File: src/rtl/key_evt_pkg.sv
// Shared types and helpers for the key debounce / event block.
// key_evt_t describes one FIFO word for the default 4-input build.
package key_evt_pkg;

   localparam int unsigned KEY_IN_NUM = 4;

   function automatic int unsigned evt_width(input int unsigned in_num);
      return 2 * in_num;
   endfunction

   localparam int unsigned EVT_W = evt_width(KEY_IN_NUM);

   typedef struct packed {
      logic [KEY_IN_NUM-1:0] changed;
      logic [KEY_IN_NUM-1:0] level;
   } key_evt_t;

endpackage

File: src/rtl/sync_fifo_fwft.sv
// Generic single-clock show-ahead FIFO; head word is visible on pop_data while non-empty.
// A push into a full FIFO is accepted only when a pop happens in the same cycle.
module sync_fifo_fwft #(
   parameter int unsigned WIDTH = 8,
   parameter int unsigned DEPTH = 8
) (
   input  logic                     clk,
   input  logic                     rst,
   input  logic                     push,
   input  logic [WIDTH-1:0]         push_data,
   input  logic                     pop,
   output logic [WIDTH-1:0]         pop_data,
   output logic                     full,
   output logic                     empty,
   output logic [$clog2(DEPTH):0]   count
);

   localparam int unsigned PTR_W = (DEPTH > 1) ? $clog2(DEPTH) : 1;
   localparam int unsigned CNT_W = $clog2(DEPTH) + 1;

   logic [WIDTH-1:0] mem [DEPTH];
   logic [PTR_W-1:0] wr_ptr_q;
   logic [PTR_W-1:0] rd_ptr_q;
   logic [CNT_W-1:0] count_q;
   logic             push_ok;
   logic             pop_ok;

   assign empty   = (count_q == '0);
   assign full    = (count_q == CNT_W'(DEPTH));
   assign pop_ok  = pop & ~empty;
   assign push_ok = push & (~full | pop_ok);

   always_ff @(posedge clk or posedge rst) begin
      if (rst) begin
         wr_ptr_q <= '0;
         rd_ptr_q <= '0;
         count_q  <= '0;
      end else begin
         if (push_ok) wr_ptr_q <= wr_ptr_q + PTR_W'(1);
         if (pop_ok)  rd_ptr_q <= rd_ptr_q + PTR_W'(1);
         count_q <= count_q + CNT_W'(push_ok) - CNT_W'(pop_ok);
      end
   end

   // Storage needs no reset; the output is masked while empty.
   always_ff @(posedge clk) begin
      if (push_ok) mem[wr_ptr_q] <= push_data;
   end

   assign pop_data = empty ? '0 : mem[rd_ptr_q];
   assign count    = count_q;

endmodule

File: src/rtl/key_debounce_event.sv
// Synchronises and debounces raw key pins, publishes clean levels and queues
// one {changed, level} event per accepting sample tick; irq follows FIFO non-empty.
module key_debounce_event
   import key_evt_pkg::*;
#(
   parameter int unsigned IN_NUM     = 4,
   parameter bit          ACTIVE_LOW = 1'b1,
   parameter int unsigned SAMPLE_DIV = 1000,
   parameter int unsigned STABLE_CNT = 8,
   parameter int unsigned FIFO_DEPTH = 8
) (
   input  logic                          clk,
   input  logic                          rst,
   input  logic [IN_NUM-1:0]             raw_in,
   output logic [IN_NUM-1:0]             level_out,
   output logic                          evt_valid,
   output logic [evt_width(IN_NUM)-1:0]  evt_data,
   input  logic                          evt_pop,
   output logic [$clog2(FIFO_DEPTH):0]   evt_count,
   output logic                          overflow,
   input  logic                          ovf_clr,
   output logic                          irq
);

   localparam int unsigned DIV_W = $clog2(SAMPLE_DIV);
   localparam int unsigned CNT_W = $clog2(STABLE_CNT + 1);
   localparam logic [IN_NUM-1:0] INACTIVE = {IN_NUM{ACTIVE_LOW}};

   logic [IN_NUM-1:0] sync1_q, sync2_q;
   logic [IN_NUM-1:0] s;
   logic [DIV_W-1:0]  presc_q;
   logic              tick;
   logic [IN_NUM-1:0] level_q, level_d, changed;
   logic [CNT_W-1:0]  cnt_q [IN_NUM];
   logic [CNT_W-1:0]  cnt_d [IN_NUM];
   logic              push, fifo_full, fifo_empty;
   logic              overflow_q;

   assign s    = sync2_q ^ INACTIVE;
   assign tick = (presc_q == DIV_W'(SAMPLE_DIV - 1));

   always_comb begin
      level_d = level_q;
      changed = '0;
      for (int i = 0; i < IN_NUM; i++) begin
         cnt_d[i] = cnt_q[i];
         if (tick) begin
            if (s[i] == level_q[i]) begin
               cnt_d[i] = '0;
            end else if (cnt_q[i] == CNT_W'(STABLE_CNT - 1)) begin
               level_d[i] = ~level_q[i];
               cnt_d[i]   = '0;
               changed[i] = 1'b1;
            end else begin
               cnt_d[i] = cnt_q[i] + CNT_W'(1);
            end
         end
      end
   end

   always_ff @(posedge clk or posedge rst) begin
      if (rst) begin
         sync1_q    <= INACTIVE;
         sync2_q    <= INACTIVE;
         presc_q    <= '0;
         level_q    <= '0;
         overflow_q <= 1'b0;
         for (int i = 0; i < IN_NUM; i++) cnt_q[i] <= '0;
      end else begin
         sync1_q <= raw_in;
         sync2_q <= sync1_q;
         presc_q <= tick ? '0 : presc_q + DIV_W'(1);
         level_q <= level_d;
         for (int i = 0; i < IN_NUM; i++) cnt_q[i] <= cnt_d[i];
         // A dropped word must stay visible even if firmware clears in the same cycle.
         if (push && fifo_full && !evt_pop) overflow_q <= 1'b1;
         else if (ovf_clr)                  overflow_q <= 1'b0;
      end
   end

   assign push = tick & (|changed);

   sync_fifo_fwft #(
      .WIDTH (evt_width(IN_NUM)),
      .DEPTH (FIFO_DEPTH)
   ) u_fifo (
      .clk       (clk),
      .rst       (rst),
      .push      (push),
      .push_data ({changed, level_d}),
      .pop       (evt_pop),
      .pop_data  (evt_data),
      .full      (fifo_full),
      .empty     (fifo_empty),
      .count     (evt_count)
   );

   assign level_out = level_q;
   assign evt_valid = ~fifo_empty;
   assign irq       = ~fifo_empty;
   assign overflow  = overflow_q;

endmodule

File: config.mk
export PLATFORM = ihp-sg13g2
export DESIGN_NAME = key_debounce_event
export DESIGN_NICKNAME = d
export VERILOG_FILES = /design/src/rtl/key_evt_pkg.sv /design/src/rtl/sync_fifo_fwft.sv /design/src/rtl/key_debounce_event.sv
export SDC_FILE = /design/constraint.sdc
export NUM_CORES = 1
export LEC_CHECK = 0
export BUFFER_PORTS_ARGS = -buffer_cell sg13g2_buf_1
export CORE_UTILIZATION = 60
export CTS_BUF_LIST = sg13g2_buf_8 sg13g2_buf_16
export DETAILED_ROUTE_END_ITERATION = 16
export PLACE_DENSITY = 0.85
export SLEW_MARGIN = 40
export SYNTH_ARGS = -nofsm -noshare
export SYNTH_HDL_FRONTEND = slang
export SYNTH_HIERARCHICAL = 1
export SYNTH_SLANG_ARGS = --single-unit
File: constraint.sdc
create_clock -name clk -period 3.3 [get_ports clk]
set_input_delay 0.495 -clock clk [delete_from_list [all_inputs] [get_ports clk]]
set_output_delay 0.495 -clock clk [all_outputs]
set_load 0.05 [all_outputs]
==> results.md, run 1 <==
* Max Cap Viol at 0
* Synth Warn # at 4
* Maximum clock rate at ~0.41 GHz
* Crit path from: u_fifo/rd_ptr_q[1]$_DFFE_PP0P_
* CTS tree: built
* Unrepaired setup endpoints after global routing: false
* Worst Path Arrival at 1.96 ns
* Initial core utilization at just over 60%
* DP HPWL at 11.09 mm
* Crit end category: primary output
* Post-cts resize count at 0
* Drt drc at 0
* Die Width at 162.5 um
* Internal reg-to-reg setup slack at around 0.91 ns
* Clock sinks at 113
* Fraction of layout cells with a size suffix above 1 at 9.177%
* 1st-iter DRT viols at about 310
* Worst path cell trace: buf_1 -> buf_1 -> buf_1 -> buf_1 -> o21ai_1 -> mux4_1 -> nor2_1 -> buf_1
* WL per Instance at 28.72 um
* Worst slew margin at 70.68%
* Crit path to: evt_data[3]
* Commonest non-fill, non-tap cells in the layout: dfrbpq_1 (113), mux2_1 (68), tiehi (64), buf_1 (60), o21ai_1 (56)
* Critical-path maximum fanout at 8
* Max clock buf depth at 3
* CP startpoint kind: register
* Failing checks: max-fanout violations
* FF-to-FF Start: presc_q[5]$_DFF_PP0_
* DRT antenna net count at 0
* Antenna violations before repair at 0
* Synth-to-layout area growth at 23.19%
* Postcts setup bufs at 0
* Worst-path clk slew at 0.03 ns
* Most used cell, CP: buf_1
* Crit path time final at 2.457 ns
* # IOs at 27
* Max-slew violations at 0
* Overflow after GRT at 0
* Nets at 627
* Clock latency on the worst-skew pair at 0.36 ns
* PwrDens at 387.7 nW/um^2
* TAP cells at 0
* Reg2reg path depth at 6
* Core region area at 15870 um^2
* Avg Vias per Cell at 6.427
* Router iterations before antenna repair at 4
* Mapped Area at approximately 10000 um^2
* Clock Skew at 0.009996 ns
* Worst hold path class: reg2reg
* Syn_area_per_cell at 20.88 um^2
* Count of final hold-check violations at 0
* CTS buffer count at 49
* Vias post-DR at 4062
* # hold bufs at CTS at 0
* Die ar. at 26400 um^2
* Die height at 162.5 um
* GP Congestion at 0.4800
* Worst path slowest cell: dfrbpq_1
* R2r endpoint: u_fifo/mem[0][4]$_DFFE_PP_
* Most common cell after layout, fill and taps aside: dfrbpq_1
* Power, Total at 4.656 mW
* Num rows at 33
* Worst-margin pin slew at 0.7352 ns
* Placed cell area at 10430 um^2
* Max-fanout violation count at 1
* Tcrit/Tclk final at 74.46%
* Final setup violation count at 0
* Post-synth cell types at 35
* CTS Root Cell: buf_8
* First-pass GRT wire length at approximately 29 mm
* Status: complete, but fails checks
* Final core utilization at 75.70%
* Leakage Power at roughly 350 nW
* Final instance area at 12010 um^2
* Setup_tns at 0 ns
* Maximum VDD drop at between 30 and 40 mV
* Setup Crit Path Kind: reg2out
* Vias in the first global route at 4191
* Cell Count Post-Placement at 568
* Flops & latches, synth at 113
* Drt total wl at 18.15 mm
* Ant diodes at 0
* Seq/Total Area, Yosys at 56.77%
* Fin cells at ~630
* Port Buf Inserts at 26
* Cells after Synth at 467
* Max incr delay on CP at 0.24 ns
* H-tree depth at 5
* Worst path required time at 2.80 ns
* Largest net degree at the start of global routing at 17
* Gr usage total at 9.698%
## cell type report
cell class                      instances  area (um^2)
Timing Repair Buffer                   60        435.5
Multi-Input combinational cell        318         3919
Sequential cell                       113         5536
Fill cell                             565         3856
Inverter                               13        70.76
Tie cell                               64        464.5
Clock inverter                         15        81.65
Clock buffer                           49         1504
## worst min path at each step
stage                          from                    to  slack, ns  depth (start not counted)
2_1_floorplan  sync1_q[0]$_DFF_PP1_  sync2_q[0]$_DFF_PP1_       0.18                          0
3_3_place_gp   sync1_q[0]$_DFF_PP1_  sync2_q[0]$_DFF_PP1_       0.18                          0
3_5_place_dp   sync1_q[2]$_DFF_PP1_  sync2_q[2]$_DFF_PP1_       0.18                          0
4_1_cts        sync1_q[1]$_DFF_PP1_  sync2_q[1]$_DFF_PP1_       0.19                          0
5_1_grt        sync1_q[2]$_DFF_PP1_  sync2_q[2]$_DFF_PP1_       0.19                          0
6_report       sync1_q[1]$_DFF_PP1_  sync2_q[1]$_DFF_PP1_       0.19                          0
## critical path, delay by kind of cell (launching register included)
| family | cells | cell delay (ns) |
|---|---|---|
| buf+inv | 5 | 0.98 |
| compound gates | 1 | 0.11 |
| mux | 1 | 0.21 |
| flops | 1 | 0.24 |
| simple gates | 1 | 0.06 |
## registers in the layout, summed over array words and instances, names as in the netlist, 3 cells and up
signal / count
cnt_q: 16
u_fifo/mem: 64
presc_q: 10
u_fifo/rd_ptr_q: 3
level_out: 4
sync2_q: 4
u_fifo/wr_ptr_q: 3
sync1_q: 4
u_fifo/count: 4
## cell families (layout without fill, tap and decap cells)
| group | after synthesis | after routing | synth area share, % |
|---|---|---|---|
| compound gates | 71 | 71 | 6.808 |
| xor+xnor | 20 | 20 | 2.977 |
| buf+inv | 35 | 137 | 2.959 |
| flops | 113 | 113 | 56.77 |
| mux | 76 | 76 | 15.78 |
| other cells | 1 | 64 | 0.07443 |
| simple gates | 151 | 151 | 14.63 |
## cells in the mapped netlist
| cell type | instances | area, um^2 |
|---|---|---|
| nor4_1 | 2 | 21.77 |
| nor3_2 | 1 | 16.33 |
| dfrbpq_1 | 113 | 5536 |
| o21ai_1 | 56 | 508.0 |
| nand2b_1 | 40 | 362.9 |
| and2_1 | 2 | 18.14 |
| nand2_1 | 21 | 152.4 |
| or4_2 | 2 | 32.66 |
| nor4_2 | 4 | 87.09 |
| nand3_1 | 10 | 90.72 |
| buf_8 | 2 | 47.17 |
| a21oi_1 | 6 | 54.43 |
| and4_1 | 2 | 29.03 |
| and3_1 | 2 | 25.40 |
| nor2_1 | 24 | 174.2 |
| or2_1 | 1 | 9.072 |
| a22oi_1 | 7 | 75.94 |
| nor3_1 | 18 | 163.3 |
| or4_1 | 1 | 14.52 |
| nand3b_1 | 4 | 50.80 |
| buf_1 | 12 | 87.09 |
| nand4_1 | 3 | 32.66 |
| tiehi | 1 | 7.258 |
| or3_2 | 1 | 14.52 |
| inv_1 | 13 | 70.76 |
| nor2b_1 | 10 | 90.72 |
| nand2b_2 | 1 | 14.52 |
| mux2_1 | 68 | 1234 |
| a21o_1 | 2 | 25.40 |
| xor2_1 | 11 | 159.7 |
| or3_1 | 2 | 25.40 |
| mux4_1 | 8 | 304.8 |
| buf_4 | 2 | 29.03 |
| buf_2 | 6 | 54.43 |
| xnor2_1 | 9 | 130.6 |
## report_power, final
part,total (mW),switching [mW],internal [mW]
registers,1.92,0.0214,1.89
logic,0.709,0.450,0.259
clock network,2.03,0.584,1.45
## per-layer routing
layer,GRT usage [%],part of all wire (%),wire length (um),vias to the layer above
Metal1,-,-,-,2000
Metal2,25.69,54,9843,1908
Metal3,14.14,41,7425,154
Metal4,0.3122,4.9,884,0
Metal5,0,0,0,-
## per-stage QoR
| stage | hold slack [ns] | worst slack (ns) |
|---|---|---|
| global placement | 0.1839 | 1.106 |
| detailed placement | 0.1842 | 1.007 |
| floorplan | 0.1836 | 1.452 |
| CTS | 0.1894 | 0.8404 |
| finish | 0.1890 | 0.8430 |
| global route | 0.1927 | 0.6875 |
(Power assumes the default switching activity.)
==> run 2, diff against run 1 <==
clock period = 2.28 ns   (was 3.3 ns; I/O delays follow)
==> results.md, run 2 (synthesis results as in run 1) <==
* Router iterations before antenna repair at 4 (unchanged)
* Place WS at 0.4352 ns (-0.5716 ns)
* Leakage Power at 340.4 nW (-1.9%)
* Num rows at 33 (unchanged)
* Worst-path clk slew at 0.02 ns (about the same)
* Postcts setup bufs at 0 (unchanged)
* Clock sinks at 113 (unchanged)
* Setup_tns at 0 ns (unchanged)
* TAP cells at 0 (unchanged)
* # IOs at 27 (unchanged)
* Worst Path Arrival at 1.70 ns (-0.26 ns)
* Post-cts resize count at 0 (unchanged)
* Largest Register: u_fifo/mem
* Worst hold path class: in2reg
* Max reg flops at 64 (unchanged)
* H-tree depth at 5 (unchanged)
* CTS buffer count at 49 (unchanged)
* Synth-to-layout area growth at 23.86%
* Core region area at 15870 um^2 (unchanged)
* WHS Path Cells at 2 (+2)
* Routed wl Metal3 at 7.303 mm (-1.6%)
* Drt drc at 0 (unchanged)
* Final worst setup slack at 0.2388 ns (-0.6041 ns)
* Vias in the first global route at 4153 (-0.91%)
* Vias post-DR at 4067 (+0.12%)
* Power, Total at 6.717 mW (+44%)
* Gr usage total at 9.880% (+0.18 points)
* DRT antenna net count at 0 (unchanged)
* Biggest regs: u_fifo/mem (64), cnt_q (16), presc_q (10)
* Reg2reg path depth at 5 (-1)
* 1st-iter DRT viols at 324 (+3.8%)
* Crit path time final at between 2 and 2.5 ns
* DR WL Metal4 at 1.137 mm (+29%)
* Ant diodes at 0 (unchanged)
* Overflow after GRT at 0 (unchanged)
* Count of final hold-check violations at 0 (unchanged)
* Maximum clock rate at 0.4899 GHz
* Final core utilization at 76.11% (+0.41 points)
* Setup Crit Path Kind: reg2out
* PwrDens at 556.2 nW/um^2 (+43%)
* Die height at 162.5 um (unchanged)
* Worst path required time at 1.94 ns (-0.86 ns)
* Nets at 636 (+1.4%)
* Cell Count Post-Placement at 577 (+1.6%)
* Metal2 wire length at 9.883 mm (+0.41%)
* # hold bufs at CTS at 0 (unchanged)
* Max-slew violations at 0 (unchanged)
* Clock Skew at 0.01273 ns (+0.002737 ns)
* Crit end category: primary output
* Tcrit/Tclk final at about nine tenths
* CP startpoint kind: register
* Layout fillers at 578 (+2.3%)
* Max clock buf depth at 3 (unchanged)
* Reg area at 5536 um^2 (unchanged)
* Fraction of layout cells with a size suffix above 1 at 9.048% (-0.13 points)
* Maximum VDD drop at 14.67 mV (-52%)
* Max Cap Viol at 0 (unchanged)
* Critical-path maximum fanout at 8 (unchanged)
* Largest net degree at the start of global routing at 17 (unchanged)
* WL per Instance at 28.62 um (-0.34%)
* Max-fanout violation count at 1 (unchanged)
* Commonest non-fill, non-tap cells in the layout: dfrbpq_1 (113), buf_1 (69), mux2_1 (68), tiehi (64), o21ai_1 (56)
* Die Width at 162.5 um (unchanged)
* Status: complete, but fails checks
* Worst slew margin at 70.82% (+0.14 points)
* Final setup violation count at 0 (unchanged)
* Most common cell after layout, fill and taps aside: dfrbpq_1
* Unrepaired setup endpoints after global routing: false
* Antenna violations before repair at 0 (unchanged)
* CTS tree: built
* Fin cells at 641 (+1.4%)
* Clock latency on the worst-skew pair at 0.36 ns (about the same)
* Die ar. at 26400 um^2 (unchanged)
* DP HPWL at 11.41 mm (+2.9%)
* Initial core utilization at 61.45% (unchanged)
* Worst-margin pin slew at 0.7318 ns (-0.003424 ns)
* First-pass GRT wire length at 29.10 mm (+1.4%)
* Failing checks: max-fanout violations
* CTS Root Cell: buf_8
* Drt total wl at 18.35 mm (+1.1%)
* Port Buf Inserts at 26 (unchanged)
* Multi-input gate area at 3919 um^2 (unchanged)
* Avg Vias per Cell at 6.345 (-1.3%)
* GP Congestion at 0.4754 (-0.96%)
run 2: metrics by stage:
stage | area [um^2] | hold WS (ns)
6_report | 12080 | 0.08598
5_1_grt | 12080 | 0.04930
4_1_cts | 12080 | 0.06303
3_5_place_dp | 10490 | 0.1842
3_3_place_gp | 10490 | 0.1837
2_1_floorplan | 10210 | 0.1836
run 2: cell type report:
class	instances	share of cell area (%)
clock buffers	49	12.45
flip-flops and latches	113	45.84
repair buffers	69	4.147
tie cells	64	3.846
multi-input cells	318	32.45
inverters	13	0.5859
clock inverters	15	0.6761
run 2: final timing paths:
kind,from,to,slack (ns)
max,u_fifo/rd_ptr_q[1]$_DFFE_PP0P_,evt_data[1],0.24
min,raw_in[3],sync1_q[3]$_DFF_PP1_,0.09
max reg2reg,presc_q[5]$_DFF_PP0_,u_fifo/mem[6][4]$_DFFE_PP_,0.38
min reg2reg,sync1_q[1]$_DFF_PP1_,sync2_q[1]$_DFF_PP1_,0.18
max in group asynchronous,rst,sync2_q[3]$_DFF_PP1_,1.42
min in group asynchronous,rst,u_fifo/wr_ptr_q[1]$_DFFE_PP0P_,0.25
run 2: metal layers:
layer,GRT usage [%],part of all wire (%)
Metal5,0,0.12
Metal4,0.5724,6.2
Metal3,13.46,40
Metal2,27.15,54
run 2: where the power goes:
group	switching [mW]	internal, mW	total, mW
logic	0.627	0.373	1.00
clock network	0.822	2.09	2.92
registers	0.0592	2.74	2.80
total	1.51	5.21	6.72
run 2: critical path, cell delays in order (launching register included):
cell and delay (ns):
dfrbpq_1 0.25, buf_1 0.18, buf_1 0.15, buf_1 0.18
o21ai_1 0.11, mux4_1 0.20, nor2_1 0.05, buf_1 0.21
==> run 3, diff against run 2 <==
ABC_AREA = 1   (was unset)
==> results.md, run 3 <==
* Status: complete, but fails checks
* Failing checks: max-fanout violations
* Maximum clock rate at 0.4843 GHz (-1.2%)
* Worst slew margin at 83.57% (+13 points)
* Clock sinks at 113 (unchanged)
* Commonest non-fill, non-tap cells in the layout: dfrbpq_1 (113), a21oi_1 (84), inv_1 (70), tiehi (64), buf_1 (61)
* Crit path to: u_fifo/mem[3][6]$_DFFE_PP_
* R2r endpoint: u_fifo/mem[3][6]$_DFFE_PP_
* Power, Total at 5.595 mW (-17%)
* Internal reg-to-reg setup slack at 0.22 ns (-0.16 ns)
* Postcts setup bufs at 0 (unchanged)
* Top routing layer used: Metal4
* CTS Root Cell: buf_8
* Clock latency on the worst-skew pair at 0.38 ns (+0.02 ns)
* Most common cell in the netlist: dfrbpq_1
* Max-fanout violation count at 1 (unchanged)
* Buf+Inv Stages, Crit Path at 4 (unchanged)
* Worst hold path class: in2reg
* Unrepaired setup endpoints after global routing: false
* Drt total wl at 18.13 mm (-1.2%)
* Die Width at 161.4 um (-0.67%)
* Crit end category: register
* Count of final hold-check violations at 0 (unchanged)
* WL per Instance at 25.43 um (-11%)
* Vias in the first global route at 4336 (+4.4%)
* Avg Vias per Cell at 6.233 (-1.8%)
* Final setup violation count at 0 (unchanged)
* Ant diodes at 0 (unchanged)
* Seq/Total Area, Yosys at 57.75% (+0.98 points)
* Ys flop type: dfrbpq_1
* FF-to-FF Start: presc_q[0]$_DFF_PP0_
* Post-synth cell types at 32 (-8.6%)
* Final instance area at 11800 um^2 (-2.3%)
* DR WL Metal4 at 976 um (-14%)
* Synth area leader: dfrbpq_1
* Die height at 161.4 um (-0.67%)
* Routed wl Metal3 at 7.008 mm (-4.0%)
* PwrDens at 474.1 nW/um^2 (-15%)
* H-tree depth at 5 (unchanged)
* Post-cts resize count at 0 (unchanged)
* Leakage Power at 340.2 nW (about the same)
* Core region area at 15690 um^2 (-1.1%)
* Num rows at 33 (unchanged)
* Max clock buf depth at 3 (unchanged)
* Vias post-DR at 4444 (+9.3%)
* Metal2 wire length at 10.15 mm (+2.7%)
* # IOs at 27 (unchanged)
* Fraction of layout cells with a size suffix above 1 at 13.46% (+4.4 points)
* Critical-path maximum fanout at 8 (unchanged)
* TAP cells at 0 (unchanged)
* CTS buffer count at 49 (unchanged)
* Placed cell area at 10200 um^2 (-2.8%)
* Nets at 708 (+11%)
* Worst path required time at 2.52 ns (+0.58 ns)
* Tcrit/Tclk final at 90.57% (+1.0 points)
* Antenna violations before repair at 0 (unchanged)
* Synth top area share at 57.75% (+0.98 points)
* Reg2reg path depth at 15 (+10)
* Worst path slowest cell: buf_1
* Max incr delay on CP at 0.28 ns (+0.03 ns)
* Initial core utilization at 61.10% (-0.35 points)
* Synth Warn # at 4 (unchanged)
* First-pass GRT wire length at 28.74 mm (-1.2%)
* Cells after Synth at 546 (+17%)
* Crit path time final at 2.065 ns (+0.02379 ns)
* Worst Path Arrival at 2.30 ns (+0.60 ns)
* Setup_tns at 0 ns (unchanged)
* Final worst setup slack at 0.2150 ns (-0.02379 ns)
* Worst-margin pin slew at 0.4121 ns (-0.3197 ns)
* Overflow after GRT at 0 (unchanged)
* Most used cell, CP: nand2_2
* Setup Crit Path Kind: reg2reg
* Synth area leaders: dfrbpq_1 (58%), a21oi_1 (8.0%), o21ai_1 (3.9%)
* Clock Skew at 0.02143 ns (+0.008693 ns)
* CP startpoint kind: register
* Maximum VDD drop at 9.324 mV (-36%)
* CTS tree: built
* Syn_area_per_cell at 17.56 um^2 (-16%)
* Worst path cell trace: nand2_2 -> nor2b_2 -> nand3_1 -> buf_4 -> buf_1 -> nor3_2 -> nor2_1 -> nand2_2 -> nand2_2 -> inv_4 -> nand2_2 -> nor3_2 -> buf_1 -> nor2_2 -> a21oi_2
* Router iterations before antenna repair at 5 (+1)
* Flops & latches, synth at 113 (unchanged)
* # hold bufs at CTS at 0 (unchanged)
* Place WS at 0.1711 ns (-0.2641 ns)
* Die ar. at 26050 um^2 (-1.3%)
* Commonest cells in the netlist: dfrbpq_1 (113), a21oi_1 (84), inv_1 (55)
* Largest Register: u_fifo/mem
* Most common cell after layout, fill and taps aside: dfrbpq_1
* Port Buf Inserts at 26 (unchanged)
* Critical Path Stages at 15 (+8)
* Drt drc at 0 (unchanged)
* Crit path from: presc_q[0]$_DFF_PP0_
* Max Cap Viol at 0 (unchanged)
* DP HPWL at 11.64 mm (+2.0%)
* Max-slew violations at 0 (unchanged)
* DRT antenna net count at 0 (unchanged)
* Biggest regs: u_fifo/mem (64), cnt_q (16), presc_q (10)
* Worst-path clk slew at 0.02 ns (about the same)
* Max reg flops at 64 (unchanged)
* Largest net degree at the start of global routing at 17 (unchanged)
* GP Congestion at 0.4548 (-4.3%)
* CP delay by family, top: simple AND/OR/NAND/NOR gates
* 1st-iter DRT viols at 294 (-9.3%)
* Mapped Area at 9585 um^2 (-1.7%)
* Synth-to-layout area growth at 23.13%
* Gr usage total at 9.680% (-0.20 points)
[run 3: cell count changes after synthesis, moves of 21 or more]
cell	delta
a21oi_1	+78
mux2_1	-60
inv_1	+42
nand2b_1	-38
nand2_1	+30
nor2_1	+21
[run 3: kinds of logic (layout without fill, tap and decap cells)]
| logic type | Yosys count | count (layout) | synth area share, % |
|---|---|---|---|
| AOI/OAI and AO/OA | 144 | 144 | 14.29 |
| other | 1 | 64 | 0.07572 |
| xor gates and xnor gates | 15 | 15 | 2.272 |
| DFF | 113 | 113 | 57.75 |
| and+or+nand+nor | 180 | 180 | 17.04 |
| muxes | 10 | 10 | 1.931 |
| buffers and inverters | 83 | 187 | 6.644 |
[run 3: final cells by class]
class	instances	area [um^2]
Clock buffer	49	1504
Clock inverter	15	81.65
Fill cell	605	3885
Inverter	59	335.7
Multi-Input combinational cell	349	3406
Sequential cell	113	5536
Tie cell	64	464.5
Timing Repair Buffer	64	475.4
[run 3: metal layers]
metal	vias to the layer above	global-route usage, %
Metal1	2166	-
Metal2	2079	27.19
Metal3	199	13.08
Metal4	0	0.1742
Metal5	-	0
[run 3: how the worst min path moves through the flow]
stage,start,end,slack [ns],depth (start not counted)
2_1_floorplan,sync1_q[0]$_DFF_PP1_,sync2_q[0]$_DFF_PP1_,0.18,0
3_3_place_gp,sync1_q[0]$_DFF_PP1_,sync2_q[0]$_DFF_PP1_,0.18,0
3_5_place_dp,sync1_q[1]$_DFF_PP1_,sync2_q[1]$_DFF_PP1_,0.19,0
4_1_cts,raw_in[3],sync1_q[3]$_DFF_PP1_,0.07,2
5_1_grt,raw_in[3],sync1_q[3]$_DFF_PP1_,0.04,2
6_report,raw_in[3],sync1_q[3]$_DFF_PP1_,0.07,2
[run 3: worst reg2reg max path: stages, from the launching register on]
cell and delay, ns:
dfrbpq_1 0.22, nand2_2 0.08, nor2b_2 0.07, nand3_1 0.10
buf_4 0.12, buf_1 0.10, nor3_2 0.10, nor2_1 0.06
nand2_2 0.08, nand2_2 0.17, inv_4 0.06, nand2_2 0.10
nor3_2 0.24, buf_1 0.28, nor2_2 0.08, a21oi_2 0.07
[run 3: stage by stage]
stage | util, % | hold WS, ns | instances
detailed placement | 64.99 | 0.1878 | 647
global route | 75.24 | 0.04481 | 713
finish | 75.24 | 0.07030 | 713
global placement | 64.99 | 0.1841 | 647
floorplan | - | 0.1836 | 609
CTS | 75.10 | 0.06954 | 711
[run 3: where the power goes]
group	switching [mW]	total (mW)	internal (mW)
combinational	0.0335	0.0407	0.00716
clock	0.821	2.92	2.10
sequential	0.00195	2.64	2.64
